==> src/rtl/hazard_ctrl_pkg.sv <==
// Shared types for the pipeline hazard controller: forwarding-select
// encodings, FSM state enum and register-address width.
package hazard_ctrl_pkg;

   localparam int REG_ADDR_WIDTH = 5;
   localparam int FWD_SEL_WIDTH  = 2;

   localparam logic [FWD_SEL_WIDTH-1:0] FWD_REG = 2'd0;
   localparam logic [FWD_SEL_WIDTH-1:0] FWD_MEM = 2'd1;
   localparam logic [FWD_SEL_WIDTH-1:0] FWD_WB  = 2'd2;

   typedef enum logic {
      RUN     = 1'b0,
      MC_WAIT = 1'b1
   } mc_state_e;

   // The younger producer (MEM) holds the newer value, so it wins over WB.
   function automatic logic [FWD_SEL_WIDTH-1:0] fwd_pick(input logic mem_hit, input logic wb_hit);
      if (mem_hit)
         return FWD_MEM;
      else if (wb_hit)
         return FWD_WB;
      else
         return FWD_REG;
   endfunction

endpackage

==> src/rtl/hazard_ctrl_if.sv <==
// Pipeline-side bundle of the hazard controller: register addresses and
// enables from ID/EXE/MEM/WB in, forwarding selects and stall/flush controls out.
interface hazard_ctrl_if ();
   import hazard_ctrl_pkg::*;

   logic [REG_ADDR_WIDTH-1:0] rs1_addr_id;
   logic [REG_ADDR_WIDTH-1:0] rs2_addr_id;
   logic                      rs1_used_id;
   logic                      rs2_used_id;
   logic [REG_ADDR_WIDTH-1:0] rs1_addr_exe;
   logic [REG_ADDR_WIDTH-1:0] rs2_addr_exe;
   logic [REG_ADDR_WIDTH-1:0] rd_addr_exe;
   logic [REG_ADDR_WIDTH-1:0] rd_addr_mem;
   logic [REG_ADDR_WIDTH-1:0] rd_addr_wb;
   logic                      rd_wen_exe;
   logic                      rd_wen_mem;
   logic                      rd_wen_wb;
   logic                      mem_read_exe;
   logic                      branch_taken_exe;
   logic                      mc_start;
   logic                      mc_done;

   logic [FWD_SEL_WIDTH-1:0]  fwd_a_sel;
   logic [FWD_SEL_WIDTH-1:0]  fwd_b_sel;
   logic                      stall_if;
   logic                      stall_id;
   logic                      stall_exe;
   logic                      flush_if_id;
   logic                      flush_id_exe;
   logic                      flush_exe_mem;
   logic                      mc_busy;
   logic                      mc_err;

   modport master (
      output rs1_addr_id, rs2_addr_id, rs1_used_id, rs2_used_id,
             rs1_addr_exe, rs2_addr_exe, rd_addr_exe, rd_addr_mem, rd_addr_wb,
             rd_wen_exe, rd_wen_mem, rd_wen_wb, mem_read_exe, branch_taken_exe,
             mc_start, mc_done,
      input  fwd_a_sel, fwd_b_sel, stall_if, stall_id, stall_exe,
             flush_if_id, flush_id_exe, flush_exe_mem, mc_busy, mc_err
   );

   modport slave (
      input  rs1_addr_id, rs2_addr_id, rs1_used_id, rs2_used_id,
             rs1_addr_exe, rs2_addr_exe, rd_addr_exe, rd_addr_mem, rd_addr_wb,
             rd_wen_exe, rd_wen_mem, rd_wen_wb, mem_read_exe, branch_taken_exe,
             mc_start, mc_done,
      output fwd_a_sel, fwd_b_sel, stall_if, stall_id, stall_exe,
             flush_if_id, flush_id_exe, flush_exe_mem, mc_busy, mc_err
   );

endinterface

==> src/rtl/hazard_ctrl_hazard_match.sv <==
// One producer/consumer register compare; x0 and unused sources never match.
module hazard_match
   import hazard_ctrl_pkg::*;
(
   input  logic [REG_ADDR_WIDTH-1:0] rd_addr,
   input  logic                      rd_wen,
   input  logic [REG_ADDR_WIDTH-1:0] rs_addr,
   input  logic                      rs_used,
   output logic                      hit
);

   assign hit = rd_wen && rs_used && (rd_addr != '0) && (rd_addr == rs_addr);

endmodule

==> src/rtl/hazard_ctrl.sv <==
// Pipeline hazard/stall controller: forwarding selects, load-use and branch
// handling, multi-cycle EXE wait FSM with timeout, stall counter.
// Build option: HAZARD_FWD_EN (undefined = interlock instead of forwarding).
module hazard_ctrl
   import hazard_ctrl_pkg::*;
#(
   parameter int MC_TIMEOUT = 64,
   parameter int CNT_WIDTH  = 32
) (
   input  logic                 clk,
   input  logic                 rst,
   hazard_ctrl_if.slave         hz,
   output logic [CNT_WIDTH-1:0] perf_stall_cnt
);

   localparam int              TO_W    = $clog2(MC_TIMEOUT + 1);
   localparam logic [TO_W-1:0] TO_LAST = TO_W'(MC_TIMEOUT - 1);

   mc_state_e                 state_reg, state_next;
   logic [TO_W-1:0]           to_cnt_reg, to_cnt_next;
   logic [CNT_WIDTH-1:0]      perf_cnt_reg;

   logic [REG_ADDR_WIDTH-1:0] id_rs  [2];
   logic [REG_ADDR_WIDTH-1:0] exe_rs [2];
   logic [REG_ADDR_WIDTH-1:0] stg_rd [3];
   logic [1:0]                id_used;
   logic [2:0]                stg_wen;
   logic [5:0]                id_hit;   // [src*3 + stage], stage 0=EXE 1=MEM 2=WB
   logic [3:0]                exe_hit;  // [src*2 + stage], stage 0=MEM 1=WB

   logic                      data_hazard;
   logic                      mc_hold;
   logic                      mc_err_next;
   logic [FWD_SEL_WIDTH-1:0]  fwd_a, fwd_b;

   assign id_rs[0]   = hz.rs1_addr_id;
   assign id_rs[1]   = hz.rs2_addr_id;
   assign id_used    = {hz.rs2_used_id, hz.rs1_used_id};
   assign exe_rs[0]  = hz.rs1_addr_exe;
   assign exe_rs[1]  = hz.rs2_addr_exe;
   assign stg_rd[0]  = hz.rd_addr_exe;
   assign stg_rd[1]  = hz.rd_addr_mem;
   assign stg_rd[2]  = hz.rd_addr_wb;
   assign stg_wen    = {hz.rd_wen_wb, hz.rd_wen_mem, hz.rd_wen_exe};

   genvar gi, gj;
   generate
      for (gi = 0; gi < 2; gi++) begin : g_src
         for (gj = 0; gj < 3; gj++) begin : g_id
            hazard_match u_id (
               .rd_addr (stg_rd[gj]),
               .rd_wen  (stg_wen[gj]),
               .rs_addr (id_rs[gi]),
               .rs_used (id_used[gi]),
               .hit     (id_hit[gi*3 + gj])
            );
         end
         // EXE operands are always read, so the used flag is tied high.
         for (gj = 0; gj < 2; gj++) begin : g_fwd
            hazard_match u_fwd (
               .rd_addr (stg_rd[gj+1]),
               .rd_wen  (stg_wen[gj+1]),
               .rs_addr (exe_rs[gi]),
               .rs_used (1'b1),
               .hit     (exe_hit[gi*2 + gj])
            );
         end
      end
   endgenerate

`ifdef HAZARD_FWD_EN
   logic unused_fwd_bits;
   assign unused_fwd_bits = ^{id_hit[5:4], id_hit[2:1]};
   assign fwd_a       = fwd_pick(exe_hit[0], exe_hit[1]);
   assign fwd_b       = fwd_pick(exe_hit[2], exe_hit[3]);
   assign data_hazard = hz.mem_read_exe && (id_hit[0] || id_hit[3]);
`else
   // Without bypass paths the consumer waits in ID until the producer retires.
   logic unused_fwd_bits;
   assign unused_fwd_bits = ^{exe_hit, hz.mem_read_exe};
   assign fwd_a       = FWD_REG;
   assign fwd_b       = FWD_REG;
   assign data_hazard = |id_hit;
`endif

   always_comb begin
      state_next  = state_reg;
      to_cnt_next = to_cnt_reg;
      mc_hold     = 1'b0;
      mc_err_next = 1'b0;
      case (state_reg)
         RUN: begin
            if (hz.mc_start && !hz.branch_taken_exe) begin
               state_next  = MC_WAIT;
               to_cnt_next = '0;
            end
         end
         MC_WAIT: begin
            if (hz.mc_done) begin
               state_next = RUN;
            end else if (to_cnt_reg == TO_LAST) begin
               mc_err_next = 1'b1;
               state_next  = RUN;
            end else begin
               mc_hold     = 1'b1;
               to_cnt_next = to_cnt_reg + TO_W'(1);
            end
         end
         default: state_next = RUN;
      endcase
   end

   always_comb begin
      hz.stall_if      = 1'b0;
      hz.stall_id      = 1'b0;
      hz.stall_exe     = 1'b0;
      hz.flush_if_id   = 1'b0;
      hz.flush_id_exe  = 1'b0;
      hz.flush_exe_mem = 1'b0;
      if (mc_hold) begin
         hz.stall_if      = 1'b1;
         hz.stall_id      = 1'b1;
         hz.stall_exe     = 1'b1;
         hz.flush_exe_mem = 1'b1;
      end else if (hz.branch_taken_exe) begin
         hz.flush_if_id  = 1'b1;
         hz.flush_id_exe = 1'b1;
      end else if (data_hazard) begin
         hz.stall_if     = 1'b1;
         hz.stall_id     = 1'b1;
         hz.flush_id_exe = 1'b1;
      end
   end

   assign hz.fwd_a_sel = fwd_a;
   assign hz.fwd_b_sel = fwd_b;
   assign hz.mc_busy   = mc_hold;
   assign hz.mc_err    = mc_err_next;
   assign perf_stall_cnt = perf_cnt_reg;

   always_ff @(posedge clk) begin
      if (rst) begin
         state_reg    <= RUN;
         to_cnt_reg   <= '0;
         perf_cnt_reg <= '0;
      end else begin
         state_reg  <= state_next;
         to_cnt_reg <= to_cnt_next;
         if (hz.stall_if && (perf_cnt_reg != '1))
            perf_cnt_reg <= perf_cnt_reg + CNT_WIDTH'(1);
      end
   end

endmodule

==> src/flat_wrapper.sv <==
// flat-port wrapper written by rule: the top's interface ports become plain ports
module hazard_ctrl_flat import hazard_ctrl_pkg::*;
#(
   parameter int MC_TIMEOUT = 64,
   parameter int CNT_WIDTH  = 32
)
  (clk, rst, perf_stall_cnt, hz_rs1_addr_id, hz_rs2_addr_id, hz_rs1_used_id, hz_rs2_used_id, hz_rs1_addr_exe, hz_rs2_addr_exe, hz_rd_addr_exe, hz_rd_addr_mem, hz_rd_addr_wb, hz_rd_wen_exe, hz_rd_wen_mem, hz_rd_wen_wb, hz_mem_read_exe, hz_branch_taken_exe, hz_mc_start, hz_mc_done, hz_fwd_a_sel, hz_fwd_b_sel, hz_stall_if, hz_stall_id, hz_stall_exe, hz_flush_if_id, hz_flush_id_exe, hz_flush_exe_mem, hz_mc_busy, hz_mc_err);
  hazard_ctrl_if hz_i ();
  input  logic clk;
  input  logic rst;
  output logic [CNT_WIDTH-1:0] perf_stall_cnt;
  input wire logic [$bits(hz_i.rs1_addr_id)-1:0] hz_rs1_addr_id;
  input wire logic [$bits(hz_i.rs2_addr_id)-1:0] hz_rs2_addr_id;
  input wire logic [$bits(hz_i.rs1_used_id)-1:0] hz_rs1_used_id;
  input wire logic [$bits(hz_i.rs2_used_id)-1:0] hz_rs2_used_id;
  input wire logic [$bits(hz_i.rs1_addr_exe)-1:0] hz_rs1_addr_exe;
  input wire logic [$bits(hz_i.rs2_addr_exe)-1:0] hz_rs2_addr_exe;
  input wire logic [$bits(hz_i.rd_addr_exe)-1:0] hz_rd_addr_exe;
  input wire logic [$bits(hz_i.rd_addr_mem)-1:0] hz_rd_addr_mem;
  input wire logic [$bits(hz_i.rd_addr_wb)-1:0] hz_rd_addr_wb;
  input wire logic [$bits(hz_i.rd_wen_exe)-1:0] hz_rd_wen_exe;
  input wire logic [$bits(hz_i.rd_wen_mem)-1:0] hz_rd_wen_mem;
  input wire logic [$bits(hz_i.rd_wen_wb)-1:0] hz_rd_wen_wb;
  input wire logic [$bits(hz_i.mem_read_exe)-1:0] hz_mem_read_exe;
  input wire logic [$bits(hz_i.branch_taken_exe)-1:0] hz_branch_taken_exe;
  input wire logic [$bits(hz_i.mc_start)-1:0] hz_mc_start;
  input wire logic [$bits(hz_i.mc_done)-1:0] hz_mc_done;
  output wire logic [$bits(hz_i.fwd_a_sel)-1:0] hz_fwd_a_sel;
  output wire logic [$bits(hz_i.fwd_b_sel)-1:0] hz_fwd_b_sel;
  output wire logic [$bits(hz_i.stall_if)-1:0] hz_stall_if;
  output wire logic [$bits(hz_i.stall_id)-1:0] hz_stall_id;
  output wire logic [$bits(hz_i.stall_exe)-1:0] hz_stall_exe;
  output wire logic [$bits(hz_i.flush_if_id)-1:0] hz_flush_if_id;
  output wire logic [$bits(hz_i.flush_id_exe)-1:0] hz_flush_id_exe;
  output wire logic [$bits(hz_i.flush_exe_mem)-1:0] hz_flush_exe_mem;
  output wire logic [$bits(hz_i.mc_busy)-1:0] hz_mc_busy;
  output wire logic [$bits(hz_i.mc_err)-1:0] hz_mc_err;
  assign hz_i.rs1_addr_id = hz_rs1_addr_id;
  assign hz_i.rs2_addr_id = hz_rs2_addr_id;
  assign hz_i.rs1_used_id = hz_rs1_used_id;
  assign hz_i.rs2_used_id = hz_rs2_used_id;
  assign hz_i.rs1_addr_exe = hz_rs1_addr_exe;
  assign hz_i.rs2_addr_exe = hz_rs2_addr_exe;
  assign hz_i.rd_addr_exe = hz_rd_addr_exe;
  assign hz_i.rd_addr_mem = hz_rd_addr_mem;
  assign hz_i.rd_addr_wb = hz_rd_addr_wb;
  assign hz_i.rd_wen_exe = hz_rd_wen_exe;
  assign hz_i.rd_wen_mem = hz_rd_wen_mem;
  assign hz_i.rd_wen_wb = hz_rd_wen_wb;
  assign hz_i.mem_read_exe = hz_mem_read_exe;
  assign hz_i.branch_taken_exe = hz_branch_taken_exe;
  assign hz_i.mc_start = hz_mc_start;
  assign hz_i.mc_done = hz_mc_done;
  assign hz_fwd_a_sel = hz_i.fwd_a_sel;
  assign hz_fwd_b_sel = hz_i.fwd_b_sel;
  assign hz_stall_if = hz_i.stall_if;
  assign hz_stall_id = hz_i.stall_id;
  assign hz_stall_exe = hz_i.stall_exe;
  assign hz_flush_if_id = hz_i.flush_if_id;
  assign hz_flush_id_exe = hz_i.flush_id_exe;
  assign hz_flush_exe_mem = hz_i.flush_exe_mem;
  assign hz_mc_busy = hz_i.mc_busy;
  assign hz_mc_err = hz_i.mc_err;
  hazard_ctrl #(.MC_TIMEOUT(MC_TIMEOUT), .CNT_WIDTH(CNT_WIDTH)) u_core (.clk(clk), .rst(rst), .hz(hz_i), .perf_stall_cnt(perf_stall_cnt));
endmodule
==> config.mk <==
export PLATFORM = ihp-sg13g2
export DESIGN_NAME = hazard_ctrl_flat
export DESIGN_NICKNAME = d
export VERILOG_FILES = /design/src/rtl/hazard_ctrl_pkg.sv /design/src/rtl/hazard_ctrl_if.sv /design/src/rtl/hazard_ctrl_hazard_match.sv /design/src/rtl/hazard_ctrl.sv /design/src/flat_wrapper.sv
export SDC_FILE = /design/constraint.sdc
export NUM_CORES = 1
export LEC_CHECK = 0
export BUFFER_PORTS_ARGS = -buffer_cell sg13g2_buf_4
export CAP_MARGIN = 20
export CORE_AREA = 18 18 119 162
export DETAILED_ROUTE_END_ITERATION = 6
export DIE_AREA = 0 0 137 180
export PLACE_DENSITY = 0.59
export SLEW_MARGIN = 25
export SYNTH_ARGS = -nofsm -noshare
export SYNTH_HDL_FRONTEND = slang
export SYNTH_SLANG_ARGS = --single-unit
==> constraint.sdc <==
create_clock -name clk -period 3.75 [get_ports clk]
set_clock_uncertainty 0.1 [all_clocks]
set_input_delay 0.1875 -clock clk [delete_from_list [all_inputs] [get_ports clk]]
set_output_delay 0.1875 -clock clk [all_outputs]
set_load 0.05 [all_outputs]
==> results of run 1 <==
[worst max-delay path, stage by stage (launching register included)]
cell	delay, ns
dfrbpq_1	0.23
nand4_1	0.26
nor4_1	0.28
and4_1	0.24
nor3_1	0.06
a22oi_1	0.32
nand2_1	0.25
nand2_1	0.10
mux2_1	0.17
[worst min path at each step]
stage | from | to | cells past startpoint
CTS | rst | u_core.perf_stall_cnt[15] | 4
detailed placement | u_core.to_cnt_reg[6] | u_core.to_cnt_reg[6] | 2
global placement | u_core.to_cnt_reg[6] | u_core.to_cnt_reg[6] | 2
global route | rst | u_core.perf_stall_cnt[16] | 3
finish | rst | u_core.perf_stall_cnt[15] | 4
floorplan | u_core.to_cnt_reg[6] | u_core.to_cnt_reg[6] | 2
[area by class of cell]
type | instances | area, sq um | share of cell area, %
Tie cell | 44 | 319.3 | 4.997
Clock buffer | 9 | 212.3 | 3.322
Timing Repair Buffer | 85 | 1154 | 18.06
Inverter | 13 | 76.20 | 1.193
Sequential cell | 40 | 1960 | 30.66
Multi-Input combinational cell | 254 | 2669 | 41.77
[stage by stage]
step	utilization (%)	hold WS [ns]	worst slack, ns	instances
after floorplan	-	0.1660	1.924	369
after global placement	44.03	0.1776	1.604	436
after detailed placement	44.03	0.1791	1.574	436
after CTS	45.55	0.1426	1.572	445
after global routing	45.55	0.1570	1.376	445
final	45.55	0.1508	1.613	445
[cell usage after synthesis (2+ instances only)]
| cell type | n |
|---|---|
| and4_1 | 7 |
| a221oi_1 | 2 |
| nand2b_1 | 8 |
| buf_2 | 2 |
| nand2_1 | 24 |
| buf_1 | 15 |
| and3_1 | 4 |
| or4_1 | 3 |
| nand3_1 | 18 |
| a21oi_1 | 18 |
| mux2_1 | 8 |
| and2_1 | 4 |
| nor2_1 | 41 |
| nor4_1 | 12 |
| dfrbpq_1 | 40 |
| nor2b_1 | 11 |
| or2_1 | 2 |
| o21ai_1 | 14 |
| a22oi_1 | 4 |
| xnor2_1 | 18 |
| inv_1 | 12 |
| a21o_1 | 5 |
| xor2_1 | 24 |
| nor3_1 | 12 |
| nand4_1 | 9 |
[routing by layer]
metal	GRT usage, %	part of all wire, %	up-vias
Metal1	-	-	1352
Metal2	17.15	62	1063
Metal3	7.957	38	19
Metal4	0	0.92	0
Metal5	0	0	-
[cell families (layout without fill, tap and decap cells)]
| logic type | after synthesis | in the layout | synth area share [%] |
|---|---|---|---|
| AND/OR/NAND/NOR | 160 | 160 | 30.25 |
| XOR/XNOR | 42 | 42 | 12.52 |
| buffers and inverters | 31 | 107 | 4.657 |
| other | 2 | 44 | 0.2981 |
| flip-flops | 40 | 40 | 40.24 |
| multiplexers | 8 | 8 | 2.981 |
| AO/OA/AOI/OAI | 44 | 44 | 9.051 |
[power by group through the flow]
stage	clock network (mW)	logic, mW	registers, mW
after global placement	0	0.0909	0.587
after floorplan	0	0.0522	0.587
after global routing	0.314	0.102	0.582
final	0.285	0.0930	0.582
after CTS	0.297	0.0930	0.582
after detailed placement	0	0.0928	0.587
==> impl_metrics.csv, run 1 <==
group,metric,value,unit
worst_setup_path,r2r_end,"u_core.perf_stall_cnt[10]",
floorplan,die_w,137,um
min_path,min_path_type,"in2reg",
timing,relSlewSlack,82.28,%
power,p_clk_share,29.7,%
worst_setup_path,worstSetupPathType,"reg2reg",
timing,setup_viol,0,
timing,setup_tns,0,ns
clock_network,cts_sinks,40,
power,swShare,16.94,%
layout,layout_common_cells,"74 x buf_4, 41 x nor2_1, 40 x dfrbpq_1, 40 x tiehi",
clock_network,clockBufferDepth,2,
worst_setup_path,timing.critical_path.to,"u_core.perf_stall_cnt[10]",
floorplan,ios,90,
synth,syn_area_per_cell,14.89,sq um
worst_setup_path,crit_arrival,2.09,ns
route,via_count,2434,
synth,yosysSeqAreaShare,40.24,%
power,pwr-share-comb,9.7,%
floorplan,die_area,0.02466,sq mm
synth,synth_top_cell_by_area,"dfrbpq_1",
route,metal4RoutedLength,97,um
clock_network,post_cts_resized,0,
timing,drv_slew,0,
timing,min_period,2.137,ns
grt,antenna_found_initial,0,
synth,synth_area,0.004870,sq mm
worst_setup_path,cp-startpoint,"u_core.perf_stall_cnt[0]",
timing,rsz0062_at_grt,"no",
synth,synth.top_cell.area_share,40.24,%
run_status,outcome,"complete, no violations",
power,powerDensity,150.2,mW/mm^2
power,p_sw,0.1626,mW
worst_setup_path,r2r_start,"u_core.perf_stall_cnt[0]",
floorplan,rows,37,
grt,grt_pass1_vias,2520,
grt,grt_pass1_wl,16.75,mm
clock_network,cts-root-buf,"buf_8",
grt,grt.overflow.total,0,
clock_network,cts_buffers,9,
floorplan,core-area,0.01403,sq mm
floorplan,initial_core_util,34.71,%
clock_network,cts_setup_buffers,0,
timing,clock.fmax,468.0,MHz
route,dr_wl_metal3,3.955,mm
floorplan,nWellTaps,0,
power,p_total,0.9601,mW
grt,grt_max_degree,9,
timing,tightest_slew,0.4443,ns
layout,largest_reg_flops,32,
worst_setup_path,rr_worst_depth,8,
worst_setup_path,cp-end-kind,"flop",
power,leakagePower,502.2,nW
clock_network,cts_tree,"done",
synth,synthCells,327,
route,dr.pass1.iters,4,
timing,finalHoldViolations,0,
route,drtIter0Drc,137,
route,ant_nets,0,
route,drc_errors,0,
floorplan,die_height,180,um
route,wl_per_cell,23.70,um
clock_network,cts_hold_buffers,0,
place,place_hpwl,8.656,mm
clock_network,clk_pin_slew,0.03,ns
synth,ys.warnings.count,1,
route,routed_wl,10.55,mm
grt,grt_usage,5.981,%
synth,ys_seq_elements,40,
synth,synth.distinct_cells,35,
place,place_congestion,0.5004,
synth,ys.flop_type,"dfrbpq_1",
worst_setup_path,critical_path_peak_fanout,8,
layout,fin_area,0.006390,sq mm
layout,num_antenna_cells,0,
timing,fanout_violations,0,
layout,area_growth,31.22,%
power,share_seq_of_total_power,60.6,%
clock_network,clk_latency,0.17,ns
power,internal_power,0.7970,mW
route,routed_via_density,5.470,
synth,synth_area_leaders,"dfrbpq_1 40%, xor2_1 7.2%, nor2_1 6.1%, xnor2_1 5.4%, nand2_1 3.6%",
layout,drive_gt1_share,20.00,%
layout,finalNetCount,493,
layout,nFillCells,900,
worst_setup_path,cp-start-kind,"flop",
layout,layout_commonest_cell,"buf_4",
place,port-buffer-count,74,
power,vdd_drop_max,0.001378,V
worst_setup_path,reg2reg_setup_slack,1.61,ns
route,metal2Wirelength,6.492,mm
clock_network,cts_max_level,3,
place,dpl_cell_area,0.006178,sq mm
timing,fin_crit_sh,56.98,%
worst_setup_path,required,3.70,ns
flow_run,drv_cap,0,
No activity file was read; power rests on OpenSTA's default activity.
==> run 2, diff against run 1 <==
==> constraint.sdc (replaced) <==
create_clock -name clk -period 2.1 [get_ports clk]
set_clock_uncertainty 0.1 [all_clocks]
set_input_delay 0.105 -clock clk [delete_from_list [all_inputs] [get_ports clk]]
set_output_delay 0.105 -clock clk [all_outputs]
set_load 0.05 [all_outputs]
==> impl_metrics.csv, run 2 (same netlist as run 1, synthesis figures left out) <==
group,metric,value,unit
floorplan,nWellTaps,0,
place,port-buffer-count,74,
timing,min_period,1.858,ns
grt,grt_usage,6.093,%
route,routed_wl,10.67,mm
timing,setup_tns,0,ns
timing,tightest_slew,0.2828,ns
layout,layout_commonest_cell,"buf_4",
clock_network,post_cts_resized,0,
floorplan,ios,90,
worst_setup_path,cp-start-kind,"flop",
clock_network,cts_tree,"done",
power,p_total,1.727,mW
floorplan,rows,37,
timing,relSlewSlack,88.72,%
layout,drive_gt1_share,19.96,%
route,ant_nets,0,
flow_run,drv_cap,0,
floorplan,initial_core_util,34.71,%
clock_network,cts-root-buf,"buf_8",
layout,largest_reg_flops,32,
place,place_hpwl,8.717,mm
timing,rsz0062_at_grt,"no",
grt,grt_max_degree,9,
clock_network,cts_sinks,40,
layout,nFillCells,892,
grt,grt_pass1_wl,17.14,mm
layout,final_util,45.87,%
worst_setup_path,worstSetupPathType,"reg2reg",
run_status,outcome,"complete, no violations",
clock_network,cts_max_level,3,
floorplan,die_height,180,um
route,drtIter0Drc,183,
floorplan,die_w,137,um
timing,drv_slew,0,
timing,finalHoldViolations,0,
timing,clock.fmax,538.2,MHz
timing,holdWs,0.07927,ns
power,leakagePower,502.1,nW
clock_network,cts_buffers,9,
floorplan,die_area,0.02466,sq mm
grt,antenna_found_initial,0,
power,vdd_drop_max,0.004772,V
place,dp_cells,442,
layout,layout_common_cells,"74 x buf_4, 41 x nor2_1, 40 x dfrbpq_1, 40 x tiehi",
worst_setup_path,critical_path_peak_fanout,8,
floorplan,core-area,0.01403,sq mm
clock_network,cts_hold_buffers,0,
route,routed_via_density,5.410,
clock_network,clockBufferDepth,2,
route,wl_per_cell,23.66,um
layout,num_antenna_cells,0,
route,dr.pass1.iters,4,
clock_network,clk_pin_slew,0.03,ns
layout,fin_cells,451,
place,place_congestion,0.5006,
clock_network,clk_latency,0.17,ns
timing,fin_crit_sh,88.48,%
min_path,min_path_type,"in2reg",
layout,finalNetCount,499,
worst_setup_path,required,2.05,ns
power,powerDensity,268.4,mW/mm^2
timing,setup_viol,0,
route,drc_errors,0,
grt,grt_pass1_vias,2523,
worst_setup_path,cp-end-kind,"flop",
worst_setup_path,crit_arrival,1.80,ns
grt,grt.overflow.total,0,
route,via_count,2440,
timing,fanout_violations,0,
layout,area_growth,32.15,%
clock_network,cts_setup_buffers,0,
run 2: metrics by stage:
| stage | area (sq um) | worst slack, ns |
|---|---|---|
| finish | 6436 | 0.2419 |
| global route | 6436 | 0.05761 |
| CTS | 6436 | 0.2049 |
| detailed placement | 6223 | 0.2293 |
| global placement | 6223 | 0.2688 |
| floorplan | 5175 | 0.2735 |
run 2: path summary, 6_finish.rpt:
kind                   startpoint                   endpoint  slack (ns)  cells past startpoint
min reg2reg  u_core.to_cnt_reg[6]       u_core.to_cnt_reg[6]        0.19                      2
max          u_core.to_cnt_reg[1]   u_core.perf_stall_cnt[3]        0.24                     10
max reg2reg  u_core.to_cnt_reg[1]   u_core.perf_stall_cnt[3]        0.24                     10
min                           rst  u_core.perf_stall_cnt[16]        0.08                      4
run 2: power breakdown:
group | switching, mW | internal [mW]
clock | 0.207 | 0.315
combinational | 0.0933 | 0.0745
sequential | 0.00250 | 1.04
total | 0.302 | 1.42
run 2: per-layer routing:
layer	track usage, %	wire length, um	vias to the layer above
Metal1	-	-	1364
Metal2	17.31	6560	1052
Metal3	8.224	3989	24
Metal4	0	119	0
Metal5	0	0	-
run 2: final cells by class:
type | instances | area [sq um] | area share (%)
multi-input combinational | 254 | 2669 | 41.47
sequential | 40 | 1960 | 30.45
timing repair buffer | 91 | 1199 | 18.64
tie | 44 | 319.3 | 4.962
clock buffer | 9 | 212.3 | 3.299
inverter | 13 | 76.20 | 1.184
run 2: worst max-delay path: stages (launching register included):
cell	delay [ns]
dfrbpq_1	0.21
and3_1	0.16
nand4_1	0.20
o21ai_1	0.26
inv_4	0.06
nor4_2	0.24
buf_2	0.18
buf_1	0.11
nor4_1	0.06
xnor2_1	0.10
nor2_1	0.06
==> run 3, diff against run 2 <==
--- a/config.mk
+++ b/config.mk
@@ -11,6 +11,7 @@
 export DETAILED_ROUTE_END_ITERATION = 6
 export DIE_AREA = 0 0 137 180
 export PLACE_DENSITY = 0.59
+export RECOVER_POWER = 25
 export SLEW_MARGIN = 25
 export SYNTH_ARGS = -nofsm -noshare
 export SYNTH_HDL_FRONTEND = slang
==> impl_metrics.csv, run 3 (same netlist as run 1, synthesis figures left out) <==
group,metric,value,unit
run_status,outcome,"complete, no violations",
worst_setup_path,cp-start-kind,"flop",
floorplan,die_area,0.02466,sq mm
route,routed_wl,10.69,mm
layout,num_antenna_cells,0,
timing,holdWs,0.07966,ns
timing,rsz0062_at_grt,"no",
route,dr.pass1.iters,4,
worst_setup_path,rr_worst_depth,10,
min_path,min_path_type,"in2reg",
timing,setup_ws,0.2395,ns
route,routed_via_density,5.439,
timing,setup_tns,0,ns
route,drtIter0Drc,152,
worst_setup_path,cp-end-kind,"flop",
layout,layout_common_cells,"54 x buf_4, 41 x nor2_1, 40 x dfrbpq_1, 40 x tiehi, 36 x buf_1",
route,wl_per_cell,23.70,um
route,ant_nets,0,
power,vdd_drop_max,0.004768,V
timing,drv_slew,0,
route,drc_errors,0,
grt,grt_max_degree,9,
floorplan,die_height,180,um
power,powerDensity,274.3,mW/mm^2
clock_network,cts-root-buf,"buf_8",
clock_network,clockBufferDepth,2,
grt,grt.overflow.total,0,
worst_setup_path,crit_arrival,1.81,ns
timing,min_period,1.860,ns
layout,layout_commonest_cell,"buf_4",
place,port-buffer-count,74,
grt,grt_pass1_wl,17.14,mm
layout,fin_area,0.006291,sq mm
floorplan,rows,37,
worst_setup_path,r2r_end,"u_core.perf_stall_cnt[3]",
layout,finalNetCount,499,
clock_network,cts_max_level,3,
floorplan,nWellTaps,0,
place,dp_worst_setup_slack,0.2293,ns
place,dpl_cell_area,0.006223,sq mm
flow_run,drv_cap,0,
layout,area_growth,29.17,%
layout,largest_reg_flops,32,
layout,nFillCells,907,
power,leakagePower,505.4,nW
min_path,min_to,"u_core.perf_stall_cnt[16]",
clock_network,clk_pin_slew,0.03,ns
clock_network,post_cts_resized,0,
min_path,worstHoldPathCells,4,
place,place_hpwl,8.717,mm
worst_setup_path,required,2.05,ns
route,via_count,2453,
timing,finalHoldViolations,0,
timing,fin_crit_sh,88.59,%
timing,fanout_violations,0,
timing,clock.fmax,537.5,MHz
grt,grt_usage,6.093,%
place,place_congestion,0.5006,
clock_network,cts_buffers,9,
layout,drive_gt1_share,15.52,%
grt,grt_pass1_vias,2523,
clock_network,cts_hold_buffers,0,
clock_network,cts_sinks,40,
floorplan,die_w,137,um
floorplan,ios,90,
worst_setup_path,r2r_start,"u_core.to_cnt_reg[1]",
worst_setup_path,reg2reg_setup_slack,0.24,ns
floorplan,initial_core_util,34.71,%
worst_setup_path,critical_path_peak_fanout,8,
timing,relSlewSlack,88.72,%
min_path,min_from,"rst",
clock_network,cts_setup_buffers,0,
grt,antenna_found_initial,0,
clock_network,cts_tree,"done",
timing,tightest_slew,0.2828,ns
floorplan,core-area,0.01403,sq mm
timing,setup_viol,0,
worst_setup_path,worstSetupPathType,"reg2reg",
clock_network,clk_latency,0.17,ns
run 3: per-layer routing:
layer   share of wire, %  up-vias  global-route usage [%]  wire length, um
Metal5                 0        -                       0                0
Metal3                38       26                   8.224             4029
Metal1                 -     1363                       -                -
Metal4               1.2        0                       0              124
Metal2                61     1064                   17.31             6534
run 3: stage by stage:
| step | power, mW | util, % | cells |
|---|---|---|---|
| final | 1.726 | 44.83 | 451 |
| after global routing | 1.789 | 44.83 | 451 |
| after CTS | 1.743 | 45.87 | 451 |
| after detailed placement | 1.213 | 44.36 | 442 |
| after global placement | 1.211 | 44.36 | 442 |
| after floorplan | 1.142 | - | 369 |
run 3: area by class of cell:
type / count / area (sq um) / area share, %
clock buffer: 9 / 212.3 / 3.375
timing repair buffer: 91 / 1054 / 16.76
tie: 44 / 319.3 / 5.076
inverter: 13 / 76.20 / 1.211
multi-input combinational: 254 / 2669 / 42.43
sequential: 40 / 1960 / 31.15
run 3: worst max path at each step:
stage	to	slack [ns]	cells after the start	startpoint
finish	u_core.perf_stall_cnt[3]	0.24	10	u_core.to_cnt_reg[1]
global route	u_core.perf_stall_cnt[3]	0.06	10	u_core.to_cnt_reg[1]
CTS	u_core.perf_stall_cnt[3]	0.20	10	u_core.to_cnt_reg[1]
detailed placement	u_core.perf_stall_cnt[3]	0.23	10	u_core.to_cnt_reg[1]
global placement	u_core.perf_stall_cnt[3]	0.27	10	u_core.to_cnt_reg[1]
floorplan	u_core.perf_stall_cnt[10]	0.27	9	u_core.perf_stall_cnt[0]
run 3: worst max-delay path, stage by stage, from the launching register on:
cell	delay [ns]
dfrbpq_1	0.21
and3_1	0.16
nand4_1	0.20
o21ai_1	0.26
inv_4	0.06
nor4_2	0.24
buf_2	0.18
buf_1	0.11
nor4_1	0.06
xnor2_1	0.10
nor2_1	0.06
run 3: report_power, final:
part | switching, mW | internal, mW | total [mW]
clock | 0.206 | 0.315 | 0.521
sequential | 0.00247 | 1.04 | 1.04
combinational | 0.0931 | 0.0737 | 0.167
total | 0.302 | 1.42 | 1.73
